### config.mk
export PLATFORM = ihp-sg13g2
export DESIGN_NAME = rom_window_fetch_flat
export DESIGN_NICKNAME = d
export VERILOG_FILES = /design/src/rtl/rom_window_fetch_pkg.sv /design/src/rtl/rom_window_fetch_if.sv /design/src/rtl/rom_window_fetch_addr_gen.sv /design/src/rtl/rom_window_fetch.sv /design/src/flat_wrapper.sv
export SDC_FILE = /design/constraint.sdc
export NUM_CORES = 1
export LEC_CHECK = 0
export BUFFER_PORTS_ARGS = -buffer_cell sg13g2_buf_2
export CAP_MARGIN = 20
export CORE_AREA = 20 20 231 234
export CTS_CLUSTER_DIAMETER = 60
export DETAILED_ROUTE_END_ITERATION = 12
export DIE_AREA = 0 0 251 254
export PLACE_DENSITY_LB_ADDON = 0.1
export SKIP_CTS_REPAIR_TIMING = 1
export SYNTH_ARGS = -nofsm -noshare
export SYNTH_HDL_FRONTEND = slang
export SYNTH_SLANG_ARGS = --single-unit
### constraint.sdc
create_clock -name clk -period 5.64 [get_ports clk]
set_input_delay 1.692 -clock clk [delete_from_list [all_inputs] [get_ports clk]]
set_output_delay 1.692 -clock clk [all_outputs]
set_load 0.005 [all_outputs]
### src/rtl/rom_window_fetch_pkg.sv
// Shared types and defaults for the sequential ROM window fetcher.
package rom_win_pkg;

  typedef enum logic [1:0] {IDLE, ISSUE, DRAIN, VALID} state_e;

  localparam int ADDR_W_DFLT  = 19;
  localparam int DATA_W_DFLT  = 16;
  localparam int WIN_W_DFLT   = 3;
  localparam int WIN_H_DFLT   = 3;
  localparam int STRIDE_DFLT  = 640;
  localparam int DEPTH_DFLT   = 307200;
  localparam int ROM_LAT_DFLT = 1;
  localparam int N_TAPS       = WIN_W_DFLT * WIN_H_DFLT;

  // Width of a counter/index covering 0..n-1, never below one bit.
  function automatic int idx_w(input int n);
    return (n <= 2) ? 1 : $clog2(n);
  endfunction

endpackage

### src/rtl/rom_window_fetch_if.sv
// Request, ROM and window-output signals of the window fetcher.
interface rom_window_fetch_if import rom_win_pkg::*; #(
  parameter int ADDR_W = ADDR_W_DFLT,
  parameter int DATA_W = DATA_W_DFLT,
  parameter int TAPS   = N_TAPS
);
  logic                   req_valid;
  logic                   req_ready;
  logic [ADDR_W-1:0]      req_addr;
  logic                   rom_en;
  logic [ADDR_W-1:0]      rom_addr;
  logic [DATA_W-1:0]      rom_rdata;
  logic                   out_valid;
  logic                   out_ready;
  logic [TAPS*DATA_W-1:0] out_data;

  // slave: the fetcher itself; master: requester, ROM and consumer side.
  modport slave (
    input  req_valid, req_addr, rom_rdata, out_ready,
    output req_ready, rom_en, rom_addr, out_valid, out_data
  );
  modport master (
    output req_valid, req_addr, rom_rdata, out_ready,
    input  req_ready, rom_en, rom_addr, out_valid, out_data
  );
endinterface

### src/rtl/rom_window_fetch_addr_gen.sv
// Walks the window taps row-major: base + r*STRIDE + c, with in-range and last-tap flags.
module rom_win_addr_gen import rom_win_pkg::*; #(
  parameter int ADDR_W = ADDR_W_DFLT,
  parameter int WIN_W  = WIN_W_DFLT,
  parameter int WIN_H  = WIN_H_DFLT,
  parameter int STRIDE = STRIDE_DFLT,
  parameter int DEPTH  = DEPTH_DFLT
) (
  input  logic                            clk,
  input  logic                            rst,
  input  logic                            start,
  input  logic                            step,
  input  logic [ADDR_W-1:0]               base,
  output logic [ADDR_W-1:0]               addr,
  output logic                            in_range,
  output logic [idx_w(WIN_W*WIN_H)-1:0]   tap,
  output logic                            last
);
  localparam int NT = WIN_W * WIN_H;
  localparam int TW = idx_w(NT);
  localparam int CW = idx_w(WIN_W);
  localparam bit FULL_MAP = (longint'(DEPTH) >= (longint'(1) << ADDR_W));
  localparam logic [ADDR_W:0] DEPTH_V  = FULL_MAP ? '0 : (ADDR_W+1)'(DEPTH);
  localparam logic [ADDR_W:0] STRIDE_V = (ADDR_W+1)'(STRIDE);

  logic [ADDR_W-1:0] base_q, base_d;
  logic [CW-1:0]     col_q, col_d;
  logic [ADDR_W:0]   roff_q, roff_d;
  logic [TW-1:0]     tap_q, tap_d;
  logic [ADDR_W:0]   full;

  always_comb begin
    base_d = base_q;
    col_d  = col_q;
    roff_d = roff_q;
    tap_d  = tap_q;
    if (start) begin
      base_d = base;
      col_d  = '0;
      roff_d = '0;
      tap_d  = '0;
    end else if (step) begin
      tap_d = tap_q + TW'(1);
      // Row offset is accumulated rather than multiplied.
      if (col_q == CW'(WIN_W - 1)) begin
        col_d  = '0;
        roff_d = roff_q + STRIDE_V;
      end else begin
        col_d = col_q + CW'(1);
      end
    end
  end

  always_ff @(posedge clk or posedge rst) begin
    if (rst) begin
      base_q <= '0;
      col_q  <= '0;
      roff_q <= '0;
      tap_q  <= '0;
    end else begin
      base_q <= base_d;
      col_q  <= col_d;
      roff_q <= roff_d;
      tap_q  <= tap_d;
    end
  end

  // One extra bit so a sum past 2^ADDR_W reads as out of image.
  assign full     = {1'b0, base_q} + roff_q + (ADDR_W+1)'(col_q);
  assign addr     = full[ADDR_W-1:0];
  assign in_range = FULL_MAP ? 1'b1 : (full < DEPTH_V);
  assign tap      = tap_q;
  assign last     = (tap_q == TW'(NT - 1));

endmodule

### src/rtl/rom_window_fetch.sv
// Sequential window reader: one ROM tap per cycle, zero-padded outside the image, valid/ready output.
module rom_window_fetch import rom_win_pkg::*; #(
  parameter int ADDR_W  = ADDR_W_DFLT,
  parameter int DATA_W  = DATA_W_DFLT,
  parameter int WIN_W   = WIN_W_DFLT,
  parameter int WIN_H   = WIN_H_DFLT,
  parameter int STRIDE  = STRIDE_DFLT,
  parameter int DEPTH   = DEPTH_DFLT,
  parameter int ROM_LAT = ROM_LAT_DFLT
) (
  input logic               clk,
  input logic               rst,
  rom_window_fetch_if.slave bus
);
  localparam int NT = WIN_W * WIN_H;
  localparam int TW = idx_w(NT);
  localparam int LW = idx_w(ROM_LAT);

  typedef struct packed {
    logic          vld;
    logic          inr;
    logic [TW-1:0] idx;
  } tag_t;

  state_e                     state_q, state_d;
  logic [LW-1:0]              drain_q, drain_d;
  tag_t                       tag_in;
  tag_t [ROM_LAT:1]           tag_q, tag_d;
  logic [NT-1:0][DATA_W-1:0]  win_q, win_d;
  logic [ADDR_W-1:0]          rom_addr_q, rom_addr_d;

  logic              start, step, rom_en;
  logic              gen_inr, gen_last;
  logic [ADDR_W-1:0] gen_addr;
  logic [TW-1:0]     gen_tap;

  rom_win_addr_gen #(
    .ADDR_W (ADDR_W),
    .WIN_W  (WIN_W),
    .WIN_H  (WIN_H),
    .STRIDE (STRIDE),
    .DEPTH  (DEPTH)
  ) u_addr_gen (
    .clk      (clk),
    .rst      (rst),
    .start    (start),
    .step     (step),
    .base     (bus.req_addr),
    .addr     (gen_addr),
    .in_range (gen_inr),
    .tap      (gen_tap),
    .last     (gen_last)
  );

  always_ff @(posedge clk or posedge rst) begin
    if (rst) state_q <= IDLE;
    else     state_q <= state_d;
  end

  always_comb begin
    state_d = state_q;
    drain_d = drain_q;
    case (state_q)
      IDLE:  if (bus.req_valid) state_d = ISSUE;
      ISSUE: if (gen_last) begin
               state_d = DRAIN;
               drain_d = '0;
             end
      DRAIN: begin
               drain_d = drain_q + LW'(1);
               if (drain_q == LW'(ROM_LAT - 1)) state_d = VALID;
             end
      VALID: if (bus.out_ready) state_d = IDLE;
      default: state_d = IDLE;
    endcase
  end

  always_comb begin
    start  = (state_q == IDLE) && bus.req_valid;
    step   = (state_q == ISSUE);
    rom_en = step && gen_inr;
  end

  assign bus.req_ready = (state_q == IDLE);
  assign bus.rom_en    = rom_en;
  assign bus.rom_addr  = rom_en ? gen_addr : rom_addr_q;
  assign bus.out_valid = (state_q == VALID);
  assign bus.out_data  = win_q;

  // Tag rides alongside the ROM read so each return knows its slot and whether to pad.
  always_comb begin
    tag_in     = '{vld: step, inr: gen_inr, idx: gen_tap};
    tag_d[1]   = tag_in;
    for (int i = 2; i <= ROM_LAT; i++) tag_d[i] = tag_q[i-1];
    rom_addr_d = bus.rom_addr;
    win_d      = win_q;
    if (tag_q[ROM_LAT].vld)
      win_d[tag_q[ROM_LAT].idx] = tag_q[ROM_LAT].inr ? bus.rom_rdata : '0;
  end

  always_ff @(posedge clk or posedge rst) begin
    if (rst) begin
      drain_q    <= '0;
      tag_q      <= '0;
      win_q      <= '0;
      rom_addr_q <= '0;
    end else begin
      drain_q    <= drain_d;
      tag_q      <= tag_d;
      win_q      <= win_d;
      rom_addr_q <= rom_addr_d;
    end
  end

endmodule

### src/flat_wrapper.sv
// flat-port wrapper written by rule: the top's interface ports become plain ports
module rom_window_fetch_flat import rom_win_pkg::*;
#(
  parameter int ADDR_W  = ADDR_W_DFLT,
  parameter int DATA_W  = DATA_W_DFLT,
  parameter int WIN_W   = WIN_W_DFLT,
  parameter int WIN_H   = WIN_H_DFLT,
  parameter int STRIDE  = STRIDE_DFLT,
  parameter int DEPTH   = DEPTH_DFLT,
  parameter int ROM_LAT = ROM_LAT_DFLT
)
  (clk, rst, bus_req_valid, bus_req_addr, bus_rom_rdata, bus_out_ready, bus_req_ready, bus_rom_en, bus_rom_addr, bus_out_valid, bus_out_data);
  rom_window_fetch_if #(.ADDR_W(ADDR_W), .DATA_W(DATA_W), .TAPS((9))) bus_i ();
  input logic clk;
  input logic rst;
  input wire logic [$bits(bus_i.req_valid)-1:0] bus_req_valid;
  input wire logic [$bits(bus_i.req_addr)-1:0] bus_req_addr;
  input wire logic [$bits(bus_i.rom_rdata)-1:0] bus_rom_rdata;
  input wire logic [$bits(bus_i.out_ready)-1:0] bus_out_ready;
  output wire logic [$bits(bus_i.req_ready)-1:0] bus_req_ready;
  output wire logic [$bits(bus_i.rom_en)-1:0] bus_rom_en;
  output wire logic [$bits(bus_i.rom_addr)-1:0] bus_rom_addr;
  output wire logic [$bits(bus_i.out_valid)-1:0] bus_out_valid;
  output wire logic [$bits(bus_i.out_data)-1:0] bus_out_data;
  assign bus_i.req_valid = bus_req_valid;
  assign bus_i.req_addr = bus_req_addr;
  assign bus_i.rom_rdata = bus_rom_rdata;
  assign bus_i.out_ready = bus_out_ready;
  assign bus_req_ready = bus_i.req_ready;
  assign bus_rom_en = bus_i.rom_en;
  assign bus_rom_addr = bus_i.rom_addr;
  assign bus_out_valid = bus_i.out_valid;
  assign bus_out_data = bus_i.out_data;
  rom_window_fetch #(.ADDR_W(ADDR_W), .DATA_W(DATA_W), .WIN_W(WIN_W), .WIN_H(WIN_H), .STRIDE(STRIDE), .DEPTH(DEPTH), .ROM_LAT(ROM_LAT)) u_core (.clk(clk), .rst(rst), .bus(bus_i));
endmodule
==> results of run 1 <==
## area by class of cell
class                           count  area (µm²)  area share (%)
Clock buffer                       44        1756           8.285
Clock inverter                     11       81.65          0.3851
Inverter                           23       125.2          0.5906
Multi-Input combinational cell    498        6430           30.33
Sequential cell                   210       10290           48.53
Timing Repair Buffer              296        2518           11.88
## synth_stat cells, types with 8 or more instances
cell type	n
a21oi_1	21
a22oi_1	8
and2_1	27
buf_1	56
dfrbpq_1	210
inv_1	23
mux2_1	165
mux2_2	8
nand2_1	42
nand2b_1	10
nand3_1	21
nor2_1	45
nor3_1	11
o21ai_1	32
xnor2_1	39
xor2_1	21
## state kept, by name, summed over array words and instances, names as in the netlist
signal,flops
u_core.u_addr_gen.col_q,2
u_core.u_addr_gen.base_q,19
u_core.state_q,2
u_core.drain_q,1
u_core.rom_addr_q,19
u_core.u_addr_gen.roff_q,13
u_core.u_addr_gen.tap,4
u_core.bus.out_data,144
u_core.tag_q,6
## logic make-up after synthesis
logic type / after synthesis / synth area share, %
AO/OA/AOI/OAI: 77 / 4.491
buffers and inverters: 94 / 4.617
flip-flops: 210 / 58.70
XOR/XNOR: 60 / 4.969
multiplexers: 173 / 17.99
AND/OR/NAND/NOR: 188 / 9.234
## cells in the final DEF, fill, tap and decap left out, types with 7 or more instances in the layout
master    count
a21o_1        7
a21oi_1      21
a221oi_1      7
a22oi_1       8
and2_1       27
buf_1        92
buf_16       33
buf_2       204
buf_8        11
dfrbpq_1    210
inv_1        28
mux2_1      165
mux2_2        8
nand2_1      42
nand2b_1     10
nand3_1      21
nor2_1       45
nor3_1       11
nor4_1        7
o21ai_1      32
xnor2_1      39
xor2_1       21
## how the worst max path moves through the flow
| stage | start | to |
|---|---|---|
| floorplan | rst | u_core.bus.out_data[0]$_DFFE_PP0P_ |
| global placement | u_core.u_addr_gen.col_q[0]$_DFFE_PP0P_ | bus_rom_addr[4] |
| detailed placement | u_core.u_addr_gen.col_q[0]$_DFFE_PP0P_ | bus_rom_addr[4] |
| CTS | u_core.u_addr_gen.col_q[0]$_DFFE_PP0P_ | bus_rom_addr[4] |
| global route | u_core.u_addr_gen.col_q[0]$_DFFE_PP0P_ | bus_rom_addr[4] |
| finish | u_core.u_addr_gen.col_q[0]$_DFFE_PP0P_ | bus_rom_addr[1] |
## through the flow
step | hold slack [ns] | cells | utilization (%) | power, mW
final | 0.2349 | 1082 | 48.39 | 6.521
after global routing | 0.2411 | 1082 | 48.39 | 6.859
after CTS | 0.2364 | 1082 | 48.39 | 6.599
after detailed placement | 0.2293 | 1027 | 44.20 | 5.097
after global placement | 0.2247 | 1027 | 44.20 | 5.095
after floorplan | 0.2135 | 802 | - | 4.372
## power by group through the flow
stage	logic, mW	registers [mW]	clock network, mW
after global routing	2.05	3.25	1.56
after detailed placement	1.89	3.21	0
after CTS	1.90	3.20	1.50
final	1.85	3.19	1.48
after floorplan	1.25	3.12	0
after global placement	1.89	3.21	0
## worst register-to-register path, stage delays in order, from the launching register on
cell and delay (ns):
dfrbpq_1 0.28, a22oi_1 0.13, nor4_2 0.29, nand2_2 0.12, a221oi_1 0.34, nor2_2 0.14, o21ai_1 0.14, xnor2_1 0.23
nor2_2 0.11, a21oi_2 0.17, buf_1 0.22, buf_1 0.25, mux2_2 0.24
## layer usage
layer / track usage (%) / vias up
Metal1: - / 3451
Metal2: 17.41 / 2953
Metal3: 12.52 / 26
Metal4: 0 / 0
Metal5: 0 / -
==> qor.yml, run 1 <==
outcome:
  status: "completed"
timing:
  drv_fanout: 0
  worst_pin_slew_ns: 0.6803
  finalClockSkew_ns: 0.007194
  final_hold_viol_count: 0
  slew_violations: 0
  rsz0062_at_grt: "no"
  fmaxAchievable_mhz: 212.3
  setup_ws_ns: 0.9297
  fin_crit_ns: 4.710
  fin_setup_tns_ns: 0
  final.period_utilization_pct: 83.52
  final-setup-viol-count: 0
  slew_headroom_pct: 72.87
placed_design:
  dp_slack_ns: 1.209
  gp_congestion: 0.4895
  io_buffers: 204
  placed_area_um2: 19360
  dp_hpwl_um: 28440
routing:
  wl_metal3_um: 17320
  first_pass_iters: 4
  vias: 6430
  wl_metal4_um: 119
  routed_wl_um: 36430
  route.detailed.drc: 0
  wl_per_cell_um: 33.67
  detail-route-antenna-nets: 0
  wl_metal2_um: 18990
  via_per_inst: 5.943
  highest_layer: "Metal4"
  drtIter0Drc: 257
cts:
  clkTransAtPathRegs_ns: 0.02
  ctsHtreeMaxLevel: 3
  root_buffer: "buf_8"
  clkLatencyLatePin_ns: 0.29
  cts_sinks: 210
  cts_buffer_depth: 3
  tritoncts: "done"
  numCtsBuffers: 40
critical_path:
  crit_cells: 13
  worst_ep_required_time_ns: 3.95
  cp_top_family: "compound AO/OA/AOI/OAI gates"
  reg2reg_from: "u_core.u_addr_gen.col_q[0]$_DFFE_PP0P_"
  cp_slowest_cell: "a221oi_1"
  path_cells: "a22oi_1 -> nor4_2 -> nand2_2 -> a221oi_1 -> nor2_2 -> o21ai_1 -> xnor2_1 -> nor2_2 -> a21oi_2 -> buf_1 -> buf_1 -> mux2_2 -> buf_2"
  reg2reg_depth: 12
  r2r_end: "u_core.rom_addr_q[6]$_DFF_PP0_"
  cp.arrival_ns: 3.02
  worst_setup_path_end_kind: "output pin"
  reg2reg_slack_ns: 2.87
  max_stage_delay_ns: 0.34
  cp.buffers_inverters: 3
  critPathKind: "reg -> out"
  worstPathMaxFanout: 8
  start_kind: "flip-flop"
synthesis:
  yosysWarnings: 1
  netlist-cell-type-count: 34
  synth_area_leader_cell: "dfrbpq_1"
  syn_nets: 841
  ys_seq_area_share_pct: 58.70
  ys_ff_latch: 210
  netlist_area_um2: 17530
  yosys-top-cells-area: "dfrbpq_1 59%, mux2_1 17%, xnor2_1 3.2%, buf_1 2.3%, nor2_1 1.9%"
  avgSynthCellArea_um2: 21.85
  synth_flop_cell: "dfrbpq_1"
  netlist.area_leader.share_pct: 58.70
  syn-instance-count: 802
die:
  num_io_pins: 205
  coreArea_um2: 43810
  dieArea_um2: 63750
  nWellTaps: 0
  die_w_um: 251
  initial_utilization_pct: 40.01
  core.rowCount: 55
  die_y_um: 254
cells_and_area:
  fin_nets: 1108
  final_area_um2: 21200
  diodes: 0
  final_layout_size_suffix_gt1_share_pct: 24.95
  area_delta_synth_final_pct: 20.95
  fill_cells: 2450
power:
  p_seq_share_pct: 48.9
  switching_share_pct: 24.37
  clkPwrFrac_pct: 22.7
  power_switching_mw: 1.589
  power_frac_comb_pct: 28.4
  worst_ir_drop_vdd_mv: 4.172
  pwr_density_cell_nw_per_um2: 307.6
  internal_power_mw: 4.930
  p_leak_nw: 1566
hold_path:
  whs_endpoint: "u_core.tag_q[2]$_DFF_PP0_"
  min_delay_path_depth: 0
  min_path_type: "reg -> reg"
  min_from: "u_core.u_addr_gen.tap[2]$_DFFE_PP0P_"
global_route:
  grt_max_degree: 9
  antenna_found_initial: 0
  grt_pass1_wl_um: 53450
  grt-ovfl-total: 0
  first_global_vias: 6949
  grt_use_total_pct: 7.376
run:
  maxCapViolations: 0
Note: power is estimated with default switching activity, not from simulation.
==> inputs of run 2 (changes only) <==
ABC_AREA = 1   (was default)
CORE_AREA = 20 20 224 227   (was 20 20 231 234)
DIE_AREA = 0 0 244 247   (was 0 0 251 254)
clock period = 3.8 ns   (was 5.64 ns; I/O delays follow)
==> qor.yml, run 2 <==
synthesis:
  netlist_area_um2: 16470  # -6.0%
  yosys-top-cells-area: "dfrbpq_1 62%, nand2_1 8.5%, o21ai_1 5.9%, a21oi_1 3.7%, nor2_1 3.7%"
  syn_nets: 956  # +14%
  yosysMostFrequentCell: "dfrbpq_1"
  netlist.area_leader.share_pct: 62.47  # +3.8 points
  synth_area_leader_cell: "dfrbpq_1"
  synth_common_cells: "210 x dfrbpq_1, 192 x nand2_1, 107 x o21ai_1"
  synth_flop_cell: "dfrbpq_1"
  ys_seq_area_share_pct: 62.47  # +3.8 points
  ys_ff_latch: 210  # unchanged
  avgSynthCellArea_um2: 17.96  # -18%
  netlist-cell-type-count: 27  # -21%
  yosysWarnings: 1  # unchanged
  syn-instance-count: 917  # +14%
timing:
  slew_headroom_pct: 82.25  # +9.4 points
  fin_crit_ns: 3.768
  slew_violations: 0  # unchanged
  drv_fanout: 0  # unchanged
  final_hold_viol_count: 0  # unchanged
  final-setup-viol-count: 0  # unchanged
  setup_ws_ns: 0.03190  # -0.8978 ns
  fmaxAchievable_mhz: 265.4
  worst_pin_slew_ns: 0.4450  # -0.2354 ns
  final.period_utilization_pct: 99.16
  finalClockSkew_ns: 0.008277  # +0.001083 ns
cells_and_area:
  layout_commonest_cell: "buf_2"
  largest_register_ffs: 144  # unchanged
  final_area_um2: 20930  # -1.3%
  fin_nets: 1301  # +17%
  layout_common_cells: "208 x buf_2, 207 x dfrbpq_1, 179 x nand2_1"
  final_layout_size_suffix_gt1_share_pct: 24.57  # -0.39 points
  area_delta_synth_final_pct: 27.12
  diodes: 0  # unchanged
die:
  core.rowCount: 54  # -1.8%
  num_io_pins: 205  # unchanged
  coreArea_um2: 41540  # -5.2%
  initial_utilization_pct: 39.64  # -0.37 points
  nWellTaps: 0  # unchanged
  die_w_um: 244  # -2.8%
  dieArea_um2: 60270  # -5.5%
  die_y_um: 247  # -2.8%
global_route:
  grt-ovfl-total: 0  # unchanged
  grt_use_total_pct: 8.323  # +0.95 points
  antenna_found_initial: 0  # unchanged
  grt_pass1_wl_um: 56480  # +5.7%
  grt_max_degree: 9  # unchanged
  first_global_vias: 7472  # +7.5%
power:
  p_leak_nw: 1424  # -9.1%
  finalPower_mw: 9.511  # +46%
  worst_ir_drop_vdd_mv: 10.20  # +140%
  pwr_density_cell_nw_per_um2: 454.4  # +48%
critical_path:
  critPathKind: "reg -> out"
  worst_ep_required_time_ns: 2.66  # -1.29 ns
  worstPathMaxFanout: 5  # -3
  start_kind: "flip-flop"
  cp.arrival_ns: 2.63  # -0.39 ns
  reg2reg_slack_ns: 1.38  # -1.49 ns
  worst_setup_path_end_kind: "output pin"
run:
  maxCapViolations: 0  # unchanged
cts:
  ctsHtreeMaxLevel: 3  # unchanged
  cts_buffer_depth: 3  # unchanged
  clkTransAtPathRegs_ns: 0.02  # about the same
  tritoncts: "done"
  numCtsBuffers: 40  # unchanged
  cts_sinks: 210  # unchanged
  root_buffer: "buf_8"
  clkLatencyLatePin_ns: 0.29  # about the same
placed_design:
  io_buffers: 204  # unchanged
  dp_slack_ns: 0.1578  # -1.051 ns
  gp_congestion: 0.5001  # +2.2%
  dp_hpwl_um: 29580  # +4.0%
  placed_area_um2: 18670  # -3.6%
routing:
  wl_per_cell_um: 30.55  # -9.3%
  first_pass_iters: 4  # unchanged
  routed_wl_um: 38920  # +6.8%
  vias: 7360  # +14%
  route.detailed.drc: 0  # unchanged
  drtIter0Drc: 311  # +21%
  via_per_inst: 5.777  # -2.8%
  detail-route-antenna-nets: 0  # unchanged
outcome:
  status: "completed"
hold_path:
  min_path_type: "reg -> reg"
-- run 2: cell count changes in the layout (fill, tap and decap cells not counted), sizes merged, moves of 23 or more --
| cell | delta |
|---|---|
| nor2 | +38 |
| mux2 | -157 |
| buf | +59 |
| o21ai | +75 |
| inv | +23 |
| and2 | -24 |
| a21oi | +45 |
| nand2 | +173 |
-- run 2: layout make-up --
class,instances,area [µm²]
clock buffers,45,1758
fillers,2404,20610
multi-input cells,608,5532
repair buffers,354,3010
clock inverters,9,72.58
inverters,48,266.7
flip-flops and latches,210,10290
-- run 2: worst max-delay path, cell delays in order, from the launching register on --
cell and delay, ns:
dfrbpq_2 0.20, nand2_2 0.07, o21ai_1 0.16, buf_1 0.12, buf_1 0.07, buf_1 0.08, buf_1 0.07, buf_1 0.08
buf_1 0.08, buf_1 0.07, buf_1 0.06, buf_1 0.07, buf_1 0.07, buf_1 0.06, buf_1 0.06, buf_1 0.08
buf_1 0.08, buf_1 0.07, buf_1 0.06, buf_1 0.06, buf_1 0.07, buf_1 0.07, buf_1 0.08, a21oi_2 0.06
nor2b_1 0.07, nand4_1 0.17, nand2_2 0.07, buf_2 0.08
-- run 2: where the power goes --
| part | total [mW] | switching, mW | internal (mW) |
|---|---|---|---|
| sequential | 4.74 | 0.415 | 4.32 |
| combinational | 2.57 | 1.38 | 1.18 |
| clock | 2.21 | 0.721 | 1.49 |
-- run 2: worst paths after layout --
| path | depth (start not counted) | start | to |
|---|---|---|---|
| min in group asynchronous | 2 | rst | u_core.bus.out_data[91]$_DFFE_PP0P_ |
| min | 0 | u_core.u_addr_gen.tap[1]$_DFFE_PP0P_ | u_core.tag_q[1]$_DFF_PP0_ |
| max reg2reg | 24 | u_core.state_q[0]$_DFFE_PP0P_ | u_core.u_addr_gen.roff_q[19]$_DFFE_PP0P_ |
| max in group asynchronous | 6 | rst | u_core.bus.out_data[118]$_DFFE_PP0P_ |
| max | 27 | u_core.u_addr_gen.col_q[0]$_DFFE_PP0P_ | bus_rom_addr[3] |
| min reg2reg | 0 | u_core.u_addr_gen.tap[1]$_DFFE_PP0P_ | u_core.tag_q[1]$_DFF_PP0_ |
-- run 2: cells by family after synthesis --
family	after synthesis	share of synthesized area [%]
compound gates	180	10.02
xor+xnor	35	3.085
mux	16	1.763
simple gates	377	18.36
flops	210	62.47
buf+inv	99	4.308
-- run 2: stage by stage --
stage          std cells  hold WS, ns  setup TNS [ns]  util, %
3_5_place_dp        1179       0.2174               0    44.94
3_3_place_gp        1179       0.2119               0    44.94
4_1_cts             1233       0.2244          -1.519    49.35
5_1_grt             1274       0.2365         -0.2467    50.39
6_report            1274       0.2199               0    50.39
2_1_floorplan        917       0.2026               0        -
-- run 2: metal layers --
layer / GRT usage [%] / vias up / wire length, µm
Metal3: 14.15 / 59 / 18320
Metal2: 19.61 / 3417 / 20190
Metal1: - / 3884 / -
Metal5: 0 / - / 0
Metal4: 0 / 0 / 405
==> inputs of run 3 (changes only) <==
==> constraint.sdc (replaced) <==
create_clock -name clk -period 3.8 [get_ports clk]
set_input_delay 0.57 -clock clk [delete_from_list [all_inputs] [get_ports clk]]
set_output_delay 0.57 -clock clk [all_outputs]
set_load 0.005 [all_outputs]
==> qor.yml, run 3 (synthesis gave the netlist of run 2 again) <==
routing:
  route.detailed.drc: 0  # unchanged
  detail-route-antenna-nets: 0  # unchanged
  drtIter0Drc: 271  # -13%
  wl_per_cell_um: 30.56  # about the same
  wl_metal4_um: 365  # -9.9%
  routed_wl_um: 37650  # -3.3%
  wl_metal2_um: 19450  # -3.7%
  vias: 7116  # -3.3%
  first_pass_iters: 4  # unchanged
  via_per_inst: 5.776  # about the same
  wl_metal3_um: 17830  # -2.7%
global_route:
  first_global_vias: 7437  # -0.47%
  grt_max_degree: 9  # unchanged
  antenna_found_initial: 0  # unchanged
  grt_pass1_wl_um: 55350  # -2.0%
  grt-ovfl-total: 0  # unchanged
  grt_use_total_pct: 8.120  # -0.20 points
power:
  p_seq_share_pct: 51.1  # +1.3 points
  internal_power_mw: 6.824  # -2.4%
  power_switching_mw: 2.419  # -3.9%
  switching_share_pct: 26.17  # -0.31 points
  clkPwrFrac_pct: 23.2  # about the same
  pwr_density_cell_nw_per_um2: 452.1  # -0.49%
  worst_ir_drop_vdd_mv: 7.034  # -31%
  power_frac_comb_pct: 25.6  # -1.4 points
  p_leak_nw: 1450  # +1.9%
cells_and_area:
  diodes: 0  # unchanged
  layout_common_cells: "210 x dfrbpq_1, 204 x buf_2, 192 x nand2_1"
  fill_cells: 2404  # unchanged
  multi_input_area_um2: 5470  # -1.1%
  fin_nets: 1258  # -3.3%
  largest_register_ffs: 144  # unchanged
  layout_commonest_cell: "dfrbpq_1"
  final_layout_size_suffix_gt1_share_pct: 22.65  # -1.9 points
  seq_area_um2: 10290  # about the same
  area_delta_synth_final_pct: 24.16
cts:
  numCtsBuffers: 38  # -5.0%
  cts_sinks: 210  # unchanged
  ctsHtreeMaxLevel: 3  # unchanged
  root_buffer: "buf_8"
  clkTransAtPathRegs_ns: 0.02  # about the same
  clkLatencyLatePin_ns: 0.29  # about the same
  tritoncts: "done"
  cts_buffer_depth: 3  # unchanged
placed_design:
  io_buffers: 204  # unchanged
  dp_hpwl_um: 29290  # -0.97%
  gp_congestion: 0.5018  # +0.34%
critical_path:
  r2r_end: "u_core.rom_addr_q[12]$_DFF_PP0_"
  max_stage_delay_ns: 0.27  # +0.07 ns
  worst_setup_path_end_kind: "output pin"
  path_cells: "nand2_2 -> o21ai_1 -> nand3_1 -> nor3_2 -> nand3_1 -> nand2_2 -> nand3_1 -> nand2_2 -> nand2_2 -> nand2_2 -> nand2_2 -> nand2_2 -> nand2_2 -> nand2_2 -> nand2_2 -> nand2_1 -> nand2_1 -> nand2_1 -> buf_1 -> buf_1 -> nand4_1 -> nand2_1 -> buf_2"
  path_common_cell: "nand2_2"
  reg2reg_from: "u_core.u_addr_gen.col_q[0]$_DFFE_PP0P_"
  cp_slowest_cell: "nand3_1"
  cp.arrival_ns: 2.82  # +0.19 ns
  critPathKind: "reg -> out"
  reg2reg_depth: 22  # -8.3%
  worstPathMaxFanout: 8  # +3
  reg2reg_slack_ns: 1.23  # -0.15 ns
  worst_ep_required_time_ns: 3.23  # +0.57 ns
  start_kind: "flip-flop"
hold_path:
  min_path_type: "reg -> reg"
  min_from: "u_core.u_addr_gen.tap[1]$_DFFE_PP0P_"
  min_delay_path_depth: 0  # unchanged
  whs_endpoint: "u_core.tag_q[1]$_DFF_PP0_"
die:
  initial_utilization_pct: 39.64  # unchanged
  nWellTaps: 0  # unchanged
  coreArea_um2: 41540  # unchanged
  core.rowCount: 54  # unchanged
  dieArea_um2: 60270  # unchanged
  die_w_um: 244  # unchanged
  num_io_pins: 205  # unchanged
  die_y_um: 247  # unchanged
timing:
  rsz0062_at_grt: "no"
  finalClockSkew_ns: 0.006522  # -0.001756 ns
  slew_headroom_pct: 84.72  # +2.5 points
  final-setup-viol-count: 0  # unchanged
  fmaxAchievable_mhz: 295.0  # +11%
  final.period_utilization_pct: 89.21  # -9.9 points
  fin_setup_tns_ns: 0  # unchanged
  worst_pin_slew_ns: 0.3831  # -0.06191 ns
  hold-worst-slack_ns: 0.2221  # +0.002197 ns
  fin_crit_ns: 3.390  # -0.3781 ns
  slew_violations: 0  # unchanged
  final_hold_viol_count: 0  # unchanged
  drv_fanout: 0  # unchanged
outcome:
  status: "completed"
run:
  maxCapViolations: 0  # unchanged
## run 3: how the worst max path moves through the flow
stage	start	endpoint	slack, ns	cells after the start
6_report	u_core.u_addr_gen.col_q[0]$_DFFE_PP0P_	bus_rom_addr[12]	0.41	23
5_1_grt	u_core.u_addr_gen.col_q[0]$_DFFE_PP0P_	bus_rom_addr[12]	0.06	23
4_1_cts	u_core.u_addr_gen.col_q[0]$_DFFE_PP0P_	bus_rom_addr[12]	0.37	23
3_5_place_dp	u_core.u_addr_gen.col_q[0]$_DFFE_PP0P_	bus_rom_addr[12]	0.69	23
3_3_place_gp	u_core.u_addr_gen.col_q[0]$_DFFE_PP0P_	bus_rom_addr[12]	0.78	23
2_1_floorplan	rst	u_core.bus.out_data[0]$_DFFE_PP0P_	1.22	1
## run 3: metrics by stage
step / power, mW / instance area (µm²) / util [%] / instances / setup WS, ns
5_1_grt: 9.767 / 20450 / 49.22 / 1232 / 0.06024
4_1_cts: 9.346 / 20450 / 49.22 / 1232 / 0.3700
3_3_place_gp: 7.168 / 18670 / 44.93 / 1179 / 0.7781
6_report: 9.245 / 20450 / 49.22 / 1232 / 0.4100
3_5_place_dp: 7.179 / 18670 / 44.93 / 1179 / 0.6927
2_1_floorplan: 5.964 / 16470 / - / 917 / 1.217
## run 3: cell type report
type / instances / area share (%)
Clock inverter: 11 / 0.3461
Sequential cell: 210 / 50.31
Timing Repair Buffer: 313 / 12.92
Clock buffer: 42 / 8.359
Multi-Input combinational cell: 608 / 26.75
Inverter: 48 / 1.304
## run 3: power by group through the flow
stage          Sequential (mW)  Clock [mW]  Combinational [mW]
2_1_floorplan             4.64           0                1.32
3_3_place_gp              4.76           0                2.41
3_5_place_dp              4.76           0                2.42
4_1_cts                   4.74        2.17                2.43
5_1_grt                   4.82        2.25                2.70
6_report                  4.73        2.15                2.37
## run 3: critical path: cells and delay by family, from the launching register on
| family | cells | cell delay [ns] |
|---|---|---|
| buf+inv | 3 | 0.47 |
| simple gates | 19 | 1.65 |
| compound gates | 1 | 0.18 |
| flops | 1 | 0.25 |
## run 3: per-layer routing
layer	share of wire, %	up-vias	track usage (%)
Metal1	-	3799	-
Metal2	52	3275	19.07
Metal3	47	42	13.85
Metal4	0.97	0	0
Metal5	0	-	0
